[src/rtl/reaction_timer.sv]
// -----------------------------------------------------------------------------
// reaction_timer
//
// Measures a player's reaction time in milliseconds. The sequencing logic
// pulses start when a trial's light sequence begins and time_out when the
// lights go off. The player's button (react_trigger) is asynchronous, so it
// passes through a synchroniser and rising-edge detector. A press after
// lights-off completes the trial. A press before lights-off is a false start.
//
// Ports
//   clk            in   50 MHz board clock
//   reset          in   asynchronous, active-high reset
//   tick_ms        in   one-clk pulse once per millisecond
//   start          in   one-clk pulse: a new trial begins (goes to ARMED)
//   time_out       in   one-clk pulse: lights off, timing starts
//   react_trigger  in   player button, active high, asynchronous to clk
//   reaction_time  out  last measured reaction in ms (binary, 14 bits)
//   best_time      out  smallest non-saturated reaction since reset
//   valid          out  one-clk pulse when reaction_time is updated
//   false_start    out  level, high while in FALSE
//   overflow       out  level, high in DONE when the count saturated
//   busy           out  level, high in ARMED or TIMING
//   dbg_state      out  current FSM state, for observation only
//
// Handshake: there is no backpressure. Each control input (start, time_out,
// tick_ms) is a single-cycle event that is taken on the clock edge where it
// is high. valid is a single-cycle event. It is high for exactly one cycle,
// and reaction_time already holds the new value during that cycle.
//
// All outputs come straight from flip-flops.
// -----------------------------------------------------------------------------
module reaction_timer #(
    parameter int MAX_MS      = 9999,
    parameter int SYNC_STAGES = 2
) (
    input  logic        clk,
    input  logic        reset,
    input  logic        tick_ms,
    input  logic        start,
    input  logic        time_out,
    input  logic        react_trigger,
    output logic [13:0] reaction_time,
    output logic [13:0] best_time,
    output logic        valid,
    output logic        false_start,
    output logic        overflow,
    output logic        busy,
    output logic [2:0]  dbg_state
);

    // Reject parameter values the datapath cannot support.
    if (MAX_MS < 0 || MAX_MS > 16383) begin : g_bad_max_ms
        $error("reaction_timer: MAX_MS must fit in 14 bits");
    end
    if (SYNC_STAGES < 2) begin : g_bad_sync
        $error("reaction_timer: SYNC_STAGES must be at least 2");
    end

    localparam logic [13:0] MaxCount = 14'(MAX_MS);

    typedef enum logic [2:0] {
        S_IDLE   = 3'd0,
        S_ARMED  = 3'd1,
        S_TIMING = 3'd2,
        S_DONE   = 3'd3,
        S_FALSE  = 3'd4
    } state_t;

    // -------------------------------------------------------------------------
    // Button synchroniser and press detection
    // -------------------------------------------------------------------------
    logic [SYNC_STAGES-1:0] sync_q;
    logic [SYNC_STAGES-1:0] fill_q;
    logic                   prev_q;
    logic                   seen_low_q;
    logic                   btn_lvl;
    logic                   press_evt;

    assign btn_lvl = sync_q[SYNC_STAGES-1];

    // fill_q tracks how far real input samples have moved into the chain
    // since reset. Until the chain is full, btn_lvl still shows reset zeros.
    // seen_low_q is set only after the button has truly been released.
    // Because of this, a button that is held while reset is released does
    // not look like a fresh press. It must be released and pressed again.
    always_ff @(posedge clk or posedge reset) begin
        if (reset) begin
            sync_q     <= '0;
            fill_q     <= '0;
            prev_q     <= 1'b0;
            seen_low_q <= 1'b0;
        end else begin
            sync_q <= {sync_q[SYNC_STAGES-2:0], react_trigger};
            fill_q <= {fill_q[SYNC_STAGES-2:0], 1'b1};
            prev_q <= btn_lvl;
            if (fill_q[SYNC_STAGES-1] && !btn_lvl) begin
                seen_low_q <= 1'b1;
            end
        end
    end

    assign press_evt = btn_lvl & ~prev_q & seen_low_q;

    // -------------------------------------------------------------------------
    // Trial FSM with registered outputs
    // -------------------------------------------------------------------------
    state_t      state_q;
    logic [13:0] count_q;
    logic [13:0] reaction_q;
    logic [13:0] best_q;
    logic        valid_q;
    logic        false_q;
    logic        ovf_q;
    logic        busy_q;

    always_ff @(posedge clk or posedge reset) begin
        if (reset) begin
            state_q    <= S_IDLE;
            count_q    <= '0;
            reaction_q <= '0;
            best_q     <= MaxCount;
            valid_q    <= 1'b0;
            false_q    <= 1'b0;
            ovf_q      <= 1'b0;
            busy_q     <= 1'b0;
        end else begin
            valid_q <= 1'b0;
            // start overrides everything else and restarts from any state.
            // The previous results stay visible.
            if (start) begin
                state_q <= S_ARMED;
                count_q <= '0;
                ovf_q   <= 1'b0;
                false_q <= 1'b0;
                busy_q  <= 1'b1;
            end else begin
                case (state_q)
                    S_ARMED: begin
                        // A press wins over a time_out in the same cycle.
                        if (press_evt) begin
                            state_q <= S_FALSE;
                            false_q <= 1'b1;
                            busy_q  <= 1'b0;
                        end else if (time_out) begin
                            state_q <= S_TIMING;
                            count_q <= '0;
                        end
                    end
                    S_TIMING: begin
                        // A press wins over a tick in the same cycle. The
                        // count that was reached before the tick is kept.
                        if (press_evt) begin
                            state_q    <= S_DONE;
                            reaction_q <= count_q;
                            valid_q    <= 1'b1;
                            busy_q     <= 1'b0;
                            if (count_q < best_q) begin
                                best_q <= count_q;
                            end
                        end else if (tick_ms) begin
                            if (count_q == MaxCount) begin
                                // Saturated: report the limit. best_time is
                                // not updated from a saturated result.
                                state_q    <= S_DONE;
                                reaction_q <= MaxCount;
                                ovf_q      <= 1'b1;
                                valid_q    <= 1'b1;
                                busy_q     <= 1'b0;
                            end else begin
                                count_q <= count_q + 14'd1;
                            end
                        end
                    end
                    // IDLE, DONE and FALSE wait for start and ignore all
                    // other inputs.
                    default: begin
                    end
                endcase
            end
        end
    end

    assign reaction_time = reaction_q;
    assign best_time     = best_q;
    assign valid         = valid_q;
    assign false_start   = false_q;
    assign overflow      = ovf_q;
    assign busy          = busy_q;
    assign dbg_state     = state_q;

endmodule

[config.mk]
export PLATFORM = asap7
export DESIGN_NAME = reaction_timer
export DESIGN_NICKNAME = d
export VERILOG_FILES = /design/src/rtl/reaction_timer.sv
export SDC_FILE = /design/constraint.sdc
export NUM_CORES = 1
export LEC_CHECK = 0
export BUFFER_PORTS_ARGS = -buffer_cell BUFx4_ASAP7_75t_R
export CELL_PAD_IN_SITES_DETAIL_PLACEMENT = 1
export CELL_PAD_IN_SITES_GLOBAL_PLACEMENT = 1
export CORE_ASPECT_RATIO = 2
export CORE_UTILIZATION = 48
export CORNER = BC
export CTS_CLUSTER_DIAMETER = 15
export DETAILED_ROUTE_END_ITERATION = 10
export PLACE_DENSITY = 0.79
export SKIP_LAST_GASP = 1
export SLEW_MARGIN = 30
export SYNTH_ARGS = -nofsm -noshare
export SYNTH_HDL_FRONTEND = slang
export SYNTH_SLANG_ARGS = --single-unit
[constraint.sdc]
# times in ps, capacitances in fF
create_clock -name clk -period 600 [get_ports clk]
set_input_delay 30 -clock clk [delete_from_list [all_inputs] [get_ports clk]]
set_output_delay 30 -clock clk [all_outputs]
set_load 1 [all_outputs]
## Word-level counts from Yosys, hierarchy flattened

Cells that the tools add are included.

- Magnitude comparators: 1
- Add/subtract/negate cells: 1
- Eq/ne operators: 13
- Reductions and logical operators: 17
- Muxes and demuxes: 36
- Bitwise logic cells: 4

Operators with widths:

| kind | number |
|---|---|
| 14-bit 2-to-1 mux | 9 |
| 14-bit case mux with 2 select lines | 1 |
| 4-bit AND reduction | 5 |
| 1-bit 2-to-1 mux | 18 |
| 3-bit 2-to-1 mux | 6 |
| 3-bit inequality test (second input constant) | 6 |
| 14-bit by 1-bit adder with 14-bit output (second input constant) | 1 |
| 14-bit equality test (second input constant) | 1 |
| 14-bit less-than comparator | 1 |
| 2-bit nonzero test | 7 |
| 4-bit inequality test (second input constant) | 3 |
| 3-bit case mux with 2 select lines | 1 |
| 6-bit AND reduction | 1 |
| 3-bit by 1-bit equality test with 1-bit output (second input constant) | 1 |
| 3-bit by 2-bit equality test with 1-bit output (second input constant) | 1 |
| 3-bit nonzero test | 1 |
| 1-bit bitwise AND | 2 |
| 2-bit inequality test (second input constant) | 1 |
| 1-bit NOT | 2 |
| 1-bit case mux with 2 select lines | 1 |
| 2-bit AND reduction | 1 |
| 1-bit logical AND | 1 |
| 1-bit logical NOT | 1 |

- Output and inout bits: 35
- Bits of input ports: 6
- Bits in registers: 55
- Logic and storage cells: 84

## Logic depth before layout (Yosys ltp)

Gate-level depths: netlist of the first run.

- Depth in word-level cells: 6
- Mapped depth: 9
- Mapped depth without buffers: 7

## Least setup slack after synthesis of the first run

OpenSTA, ideal clock, no wires.

- Kind: register to register
- From: reg count_q[2]
- To: reg count_q[13]
- Path buffers: 1
- Period minus slack after synthesis: 231.7 ps
- Data required time: 584.8 ps
- Data arrival time: 216.5 ps
- Cell stages (with the launch flop): 7
- Slack: 368.3 ps
- Setup time: 15.2 ps
- Path through: DFFASRHQNx1 -> BUFx6f -> OR4x2 -> OR5x1 -> OR5x1 -> OR4x1 -> OAI21x1

- Word-level cells in the longest chain between the ends: 6
- Elaborated cells between the ends (all ways): 9
- Those cells by class: add/sub: 1; eq/ne: 2; mux: 5; reduce/logical: 1

Ends and longest elaborated chain:

| what | RTL line | RTL |
|---|---|---|
| start, declared | 108 | `logic [13:0] count_q;` |
| start signal, assigned | 170 | `count_q <= count_q + 14'd1;` |
| 14-bit by 1-bit adder with 14-bit output | 170 |  |
| 14-bit 2-to-1 mux | 161 | `if (count_q == MaxCount) begin` |
| 14-bit 2-to-1 mux | 160 | `end else if (tick_ms) begin` |
| 14-bit 2-to-1 mux | 152 | `if (press_evt) begin` |
| 14-bit case mux with 2 select lines | 137 | `case (state_q)` |
| 14-bit 2-to-1 mux | 130 | `if (start) begin` |

Several ways; a longest one is shown, not always the timed one. The select of a mux whose other input is x is not followed.
A chain may end at the register's enable or synchronous reset.

## Worst setup path in the final report of the first run

- From: reg state_q[1] (netlist: dbg_state[1])
- To: reg best_q[6] (netlist: best_time[6])

- Word-level cells in the longest chain between the ends: 2

Ends and longest elaborated chain:

| what | RTL line | RTL |
|---|---|---|
| start, declared | 107 | `state_t state_q;` |
| start signal, assigned | 118 | `state_q <= S_IDLE;` |
| start signal, assigned | 131 | `state_q <= S_ARMED;` |
| start signal, assigned | 141 | `state_q <= S_FALSE;` |
| 3-bit by 2-bit equality test with 1-bit output | 137 |  |
| 4-bit AND reduction (no line) | -- |  |
| end signal, assigned | 121 | `best_q <= MaxCount;` |
| end signal, assigned | 158 | `best_q <= count_q;` |
| end, declared | 110 | `logic [13:0] best_q;` |

No other way between the ends.

==> results of run 1 <==
-- metal layers --
metal / GRT usage [%] / vias to the layer above / part of all wire (%)
M1: - / 1175 / -
M2: 16.1 / 1834 / 29
M3: 24.0 / 161 / 63
M4: 1.49 / 33 / 4.6
M5: 2.57 / 0 / 3.1
M6: 0 / 0 / 0
M7: 0 / - / 0
-- stage by stage --
step | power, mW | hold slack [ps] | instances | util (%) | worst slack (ps)
CTS | 0.389 | 6.64 | 491 | 58.3 | 295
detailed placement | 0.316 | 32.8 | 480 | 57.2 | 295
floorplan | 0.271 | 20.0 | 361 | - | 368
global route | 0.401 | 5.13 | 491 | 58.3 | 280
global placement | 0.313 | 31.9 | 480 | 57.2 | 299
finish | 0.387 | 6.75 | 491 | 58.3 | 290
-- area by class of cell --
type,instances,area [um^2],share of cell area (%)
clock buffers,7,0.758,1.41
well taps,100,2.92,5.44
clock inverters,1,0.102,0.190
repair buffers,44,4.39,8.19
multi-input cells,175,19.8,36.9
flip-flops and latches,55,20.8,38.9
inverters,53,2.35,4.38
tie cells,56,2.45,4.57
-- placed cells by master, fill, tap and decap left out, types with 2 or more instances in the layout --
cell,netlist,layout
OR5x1,3,3
OA21x2,18,18
NAND2x1,9,9
AOI21x1,3,3
INVx1,51,51
BUFx2,10,4
NOR2x1,6,6
XNOR2x2,3,3
AOI211x1,2,2
OA211x2,3,3
OR4x1,5,5
OR2x2,5,5
AND2x2,6,6
AO22x1,6,6
AND5x1,3,3
DFFASRHQNx1,55,55
AOI22x1,23,23
AO221x1,4,4
OR3x1,5,5
OAI21x1,16,16
BUFx4,0,45
TIEHIx1,1,56
AND4x1,4,4
XOR2x2,3,3
AND3x1,17,17
AO21x1,15,15
OAI22x1,4,4
INVx2,2,2
AO32x1,4,4
-- worst max-delay path by stage --
| stage | from | to | cells past startpoint |
|---|---|---|---|
| 2_1_floorplan | count_q[2] | count_q[13] | 6 |
| 3_3_place_gp | start | best_time[1] | 7 |
| 3_5_place_dp | start | best_time[6] | 7 |
| 4_1_cts | dbg_state[1] | best_time[6] | 6 |
| 5_1_grt | dbg_state[1] | best_time[8] | 6 |
| 6_report | dbg_state[1] | best_time[6] | 6 |
-- flip-flops by register name, indices dropped and copies added, names as in the netlist, 2 cells and up --
register / cells
best_time: 14
count_q: 14
reaction_time: 14
dbg_state: 3
fill_q: 2
sync_q: 2
-- cells by family (layout without fill, tap and decap cells) --
kind of cell             after synthesis  in the layout  share of synthesized area [%]
AO/OA/AOI/OAI                        100            100                           27.1
XOR/XNOR                               6              6                           2.13
adder cells (fa/ha/maj)                1              1                          0.290
buffers and inverters                 75            105                           10.0
flip-flops                            55             55                           46.1
other                                  1             56                         0.0967
AND/OR/NAND/NOR                       68             68                           14.3
-- critical path: stages, from the launching register on --
cell         delay, ps
DFFASRHQNx1         55
INVx2               17
AND4x1              68
NAND2x1             30
AO21x1              21
AO221x1             70
AOI22x1             24
-- power groups by stage --
stage	registers [mW]	clock network, mW	logic [mW]
6_report	0.186	0.0753	0.126
5_1_grt	0.188	0.0799	0.133
4_1_cts	0.186	0.0764	0.127
3_5_place_dp	0.189	0	0.126
3_3_place_gp	0.189	0	0.124
2_1_floorplan	0.173	0	0.0987
-- timing repair --
item / CTS / global route
setup buffers: 0 / 0
hold endpoints to repair: 3 / 0
hold buffers: 3 / 0
==> results.tsv, run 1 <==
stage	metric	value	unit
status	status	finished, final reports clean	
logic_synthesis	Top FF cell, synth	DFFASRHQNx1	
clock_network	total CTS buffers	5	
pwr	Leakage	26.9	nW
worst_setup_path	FF-to-FF path depth	6	
finish	# diodes	0	
clock_network	CTS resizes	0	
finish	fraction of layout cells with a size suffix above 1	25.3	%
clock_network	clock slew at reported path FFs	23	ps
pwr	Clk pwr share	19.5	%
min_path	hold endpoint	dbg_state[2]	
route	final WL	1020	um
placed_design	GP Congestion	0.524	
worst_setup_path	Worst R2R Start	dbg_state[1]	
die	initial core utilization	49.2	%
route	vias after detailed routing	3203	
route	DRC violations left	0	
sta	Period minus WS final	310	ps
pwr	Gate power share	32.6	%
route	WL M3	645	um
die	Die W	8.86	um
sta	Fmax	3220	MHz
clock_network	worst skew pair latency	45	ps
job	Max Cap Violations	0	
placed_design	HPWL after DPL	784	um
global_route	gr ovfl total	0	
finish	cell area after layout	53.6	um^2
worst_setup_path	reg-to-reg endpoint	best_time[6]	
pwr	pwr dens	7220	nW/um^2
sta	Max Clock Skew	4.25	ps
logic_synthesis	Gate Count Post-Synth	306	
logic_synthesis	register area share after synthesis	46.1	%
die	DIE AREA	139	um^2
worst_setup_path	Worst setup EP type	flip-flop	
die	Chip Height	15.7	um
placed_design	Cell Area, Placed	52.5	um^2
placed_design	count of input and output buffers	40	
worst_setup_path	startpoint class of the critical path	flip-flop	
pwr	Peak VDD IR	0.00147	V
finish	nets	396	
die	area of the core	91.9	um^2
sta	Least-Margin Pin Slew	143	ps
logic_synthesis	syn_area_per_cell	0.148	um^2
worst_setup_path	WS Path Type	flip-flop to flip-flop	
global_route	Tot GR Track Use	9.32	%
logic_synthesis	Yosys top cell area share	46.1	%
sta	fin crit share	51.7	%
sta	Rel. slew slack	55.3	%
logic_synthesis	post-synthesis cell area	45.2	um^2
global_route	first-pass GRT wire length	1610	um
pwr	Psw	0.133	mW
route	DR vias/cell	6.52	
worst_setup_path	R2R Setup Slk	290	ps
clock_network	# H-tree levels	2	
min_path	Hold Crit Start	start	
logic_synthesis	most common cell in the netlist	DFFASRHQNx1	
pwr	part of the power in registers	48.0	%
die	Ports	41	
logic_synthesis	Area contributors post-synth	DFFASRHQNx1, AOI22x1, INVx1	
route	M4 wire length	47	um
logic_synthesis	post-synth top area cell	DFFASRHQNx1	
logic_synthesis	YS warnings	1	
clock_network	CTS tree	built	
global_route	number of global-route vias before repair	3093	
sta	setup repair after global routing missed its margin	no	
clock_network	CTS max path bufs	2	
worst_setup_path	CP Max Fanout	22	
pwr	P_int	0.254	mW
worst_setup_path	Required @ worst endpoint	629	ps
logic_synthesis	number of synthesized register bits	55	
die	Rows	50	
route	post-route ant nets	0	
clock_network	clk root buf	BUFx4	
route	DR WL/cell	2.07	um
global_route	largest net degree at the start of global routing	56	
clock_network	Sink Count	55	
min_path	worst min-delay path category	primary input to flip-flop	
pwr	switching power share of the total	34.3	%
sta	Final Hold Fails	0	
logic_synthesis	Post-synth top cells	DFFASRHQNx1, INVx1, AOI22x1, OA21x2, AND3x1	
logic_synthesis	ys async rst share	100	%
worst_setup_path	critical path arrival	340	ps
finish	Layout area overhead	18.5	%
min_path	Hold Crit Depth	3	
route	DR pass1 iterations	3	
sta	Slew Viols, Final	0	
route	1st-iter DRT viols	46	
route	WL M2	291	um
logic_synthesis	post-synthesis cell type count	40	
sta	Setup-failing EPs final	0	
sta	total negative slack	0	ps
finish	# fillers	673	
No activity file was read; power rests on OpenSTA's default activity.
==> run 2, diff against run 1 <==
--- a/config.mk
+++ b/config.mk
@@ -9,11 +9,11 @@
 export CELL_PAD_IN_SITES_DETAIL_PLACEMENT = 1
 export CELL_PAD_IN_SITES_GLOBAL_PLACEMENT = 1
 export CORE_ASPECT_RATIO = 2
-export CORE_UTILIZATION = 48
+export CORE_UTILIZATION = 43
 export CORNER = BC
 export CTS_CLUSTER_DIAMETER = 15
 export DETAILED_ROUTE_END_ITERATION = 10
-export PLACE_DENSITY = 0.79
+export PLACE_DENSITY = 0.75
 export SKIP_LAST_GASP = 1
 export SLEW_MARGIN = 30
 export SYNTH_ARGS = -nofsm -noshare
==> constraint.sdc (replaced) <==
# times in ps, capacitances in fF
create_clock -name clk -period 280 [get_ports clk]
set_input_delay 14 -clock clk [delete_from_list [all_inputs] [get_ports clk]]
set_output_delay 14 -clock clk [all_outputs]
set_load 1 [all_outputs]
==> results.tsv, run 2 (same netlist as run 1, synthesis figures left out) <==
stage	metric	value	unit	change
sta	setup repair after global routing missed its margin	no		
route	DRC violations left	0		unchanged
worst_setup_path	CP Max Fanout	12		-45%
global_route	first-pass GRT wire length	1620	um	+0.75%
min_path	Hold Crit Start	start		
sta	Max Clock Skew	3.83	ps	-0.420 ps
route	DR vias/cell	6.31		-3.2%
worst_setup_path	CP startpoint	count_q[10]		
clock_network	CTS max path bufs	2		unchanged
global_route	largest net degree at the start of global routing	56		unchanged
clock_network	CTS resizes	0		unchanged
clock_network	# H-tree levels	2		unchanged
pwr	Power Total	0.823	mW	+110%
worst_setup_path	Worst setup EP type	flip-flop		
die	DIE AREA	153	um^2	+9.5%
finish	most common cell after layout, fill and taps aside	TIEHIx1		
route	WL M3	650	um	+0.78%
global_route	number of global-route vias before repair	3178		+2.7%
die	Ports	41		unchanged
global_route	gr ovfl total	0		unchanged
clock_network	total CTS buffers	5		unchanged
die	Die W	9.25	um	+4.4%
job	Max Cap Violations	0		unchanged
worst_setup_path	critical path arrival	287	ps	-53 ps
status	status	finished, final reports clean		
placed_design	GP Congestion	0.511		-2.5%
route	1st-iter DRT viols	33		-28%
die	Chip Height	16.5	um	+4.9%
clock_network	clock slew at reported path FFs	22	ps	about the same
placed_design	Place WS	33.7	ps	-261 ps
worst_setup_path	reg-to-reg endpoint	reaction_time[4]		
die	Rows	53		+6.0%
worst_setup_path	WS Path Type	flip-flop to flip-flop		
clock_network	hold_buf cts	6		+3
placed_design	count of input and output buffers	40		unchanged
clock_network	Sink Count	55		unchanged
sta	Worst Hold Margin	5.35	ps	-1.40 ps
pwr	Peak VDD IR	0.00307	V	+110%
global_route	Tot GR Track Use	8.57	%	-0.75 points
route	DR WL/cell	2.01	um	-2.7%
min_path	worst min-delay path category	primary input to flip-flop		
route	final WL	1040	um	+2.1%
sta	Fmax	4020	MHz	+25%
clock_network	CTS tree	built		
sta	Rel. slew slack	56.6	%	+1.3 points
worst_setup_path	Worst R2R Start	count_q[10]		
sta	total negative slack	0	ps	unchanged
clock_network	post-CTS setup buffers	0		unchanged
die	initial core utilization	44.0	%	-5.2 points
min_path	Hold Crit Depth	4		+1
worst_setup_path	FF-to-FF path depth	7		+1
sta	Period minus WS final	249	ps	-61.7 ps
route	M4 wire length	41	um	-13%
finish	Layout area overhead	22.1	%	
placed_design	HPWL after DPL	822	um	+4.9%
min_path	hold endpoint	dbg_state[2]		
worst_setup_path	startpoint class of the critical path	flip-flop		
route	DR pass1 iterations	3		unchanged
sta	Final Hold Fails	0		unchanged
finish	most frequent cells in the layout	TIEHIx1, DFFASRHQNx1, INVx1		
sta	fin crit share	88.8	%	+37 points
route	WL M2	312	um	+7.2%
sta	Least-Margin Pin Slew	139	ps	-4.10 ps
sta	final worst setup slack	31.2	ps	-258 ps
pwr	Leakage	29.0	nW	+7.7%
sta	Slew Viols, Final	0		unchanged
finish	nets	415		+4.8%
worst_setup_path	R2R Setup Slk	31	ps	-258 ps
route	post-route ant nets	0		unchanged
pwr	pwr dens	14900	nW/um^2	+110%
clock_network	worst skew pair latency	46	ps	about the same
worst_setup_path	Required @ worst endpoint	318	ps	-311 ps
finish	# diodes	0		unchanged
finish	fraction of layout cells with a size suffix above 1	28.6	%	+3.3 points
die	area of the core	103	um^2	+12%
route	vias after detailed routing	3252		+1.5%
clock_network	clk root buf	BUFx4		
sta	Setup-failing EPs final	0		unchanged
-- run 2: changes by cell type in the layout (fill, tap and decap cells not counted), sizes merged --
cell and delta:
BUF +17, INV +1
-- run 2: critical path, stage by stage, from the launching register on --
cell	delay, ps
DFFASRHQNx1	65
INVx1	27
AND3x1	25
AND4x1	32
AO21x1	18
NAND2x1	34
INVx2	26
OAI22x1	12
-- run 2: final cells by class --
cell class	instances	area, um^2
multi-input cells	175	19.8
repair buffers	63	6.01
inverters	53	2.35
fillers	735	47.6
flip-flops and latches	55	20.8
well taps	106	3.09
clock inverters	2	0.160
clock buffers	5	0.510
tie cells	56	2.45
-- run 2: worst max-delay path by stage --
stage	cells after the start	slack, ps	to
after floorplan	6	48	count_q[13]
after global placement	7	36	reaction_time[4]
after detailed placement	7	34	reaction_time[5]
after CTS	7	30	reaction_time[4]
after global routing	7	21	reaction_time[5]
final	7	31	reaction_time[4]
-- run 2: per-stage QoR --
step	util [%]	cells	cell area, um^2
after global routing	53.7	515	55.2
final	53.7	515	55.2
after global placement	52.6	502	54.1
after CTS	53.7	515	55.2
after floorplan	-	361	47.6
after detailed placement	52.6	502	54.1
-- run 2: power breakdown --
part           switching [mW]  total (mW)  internal [mW]
logic                   0.133       0.304          0.171
clock network          0.0951       0.143         0.0477
registers              0.0595       0.376          0.317
-- run 2: metal layers --
layer	share of wire [%]	up-vias	global-route usage, %
M7	0	-	0
M5	3.1	0	2.15
M6	0	0	0
M3	63	122	22.6
M4	4.0	29	1.51
M1	-	1212	-
M2	30	1889	14.4
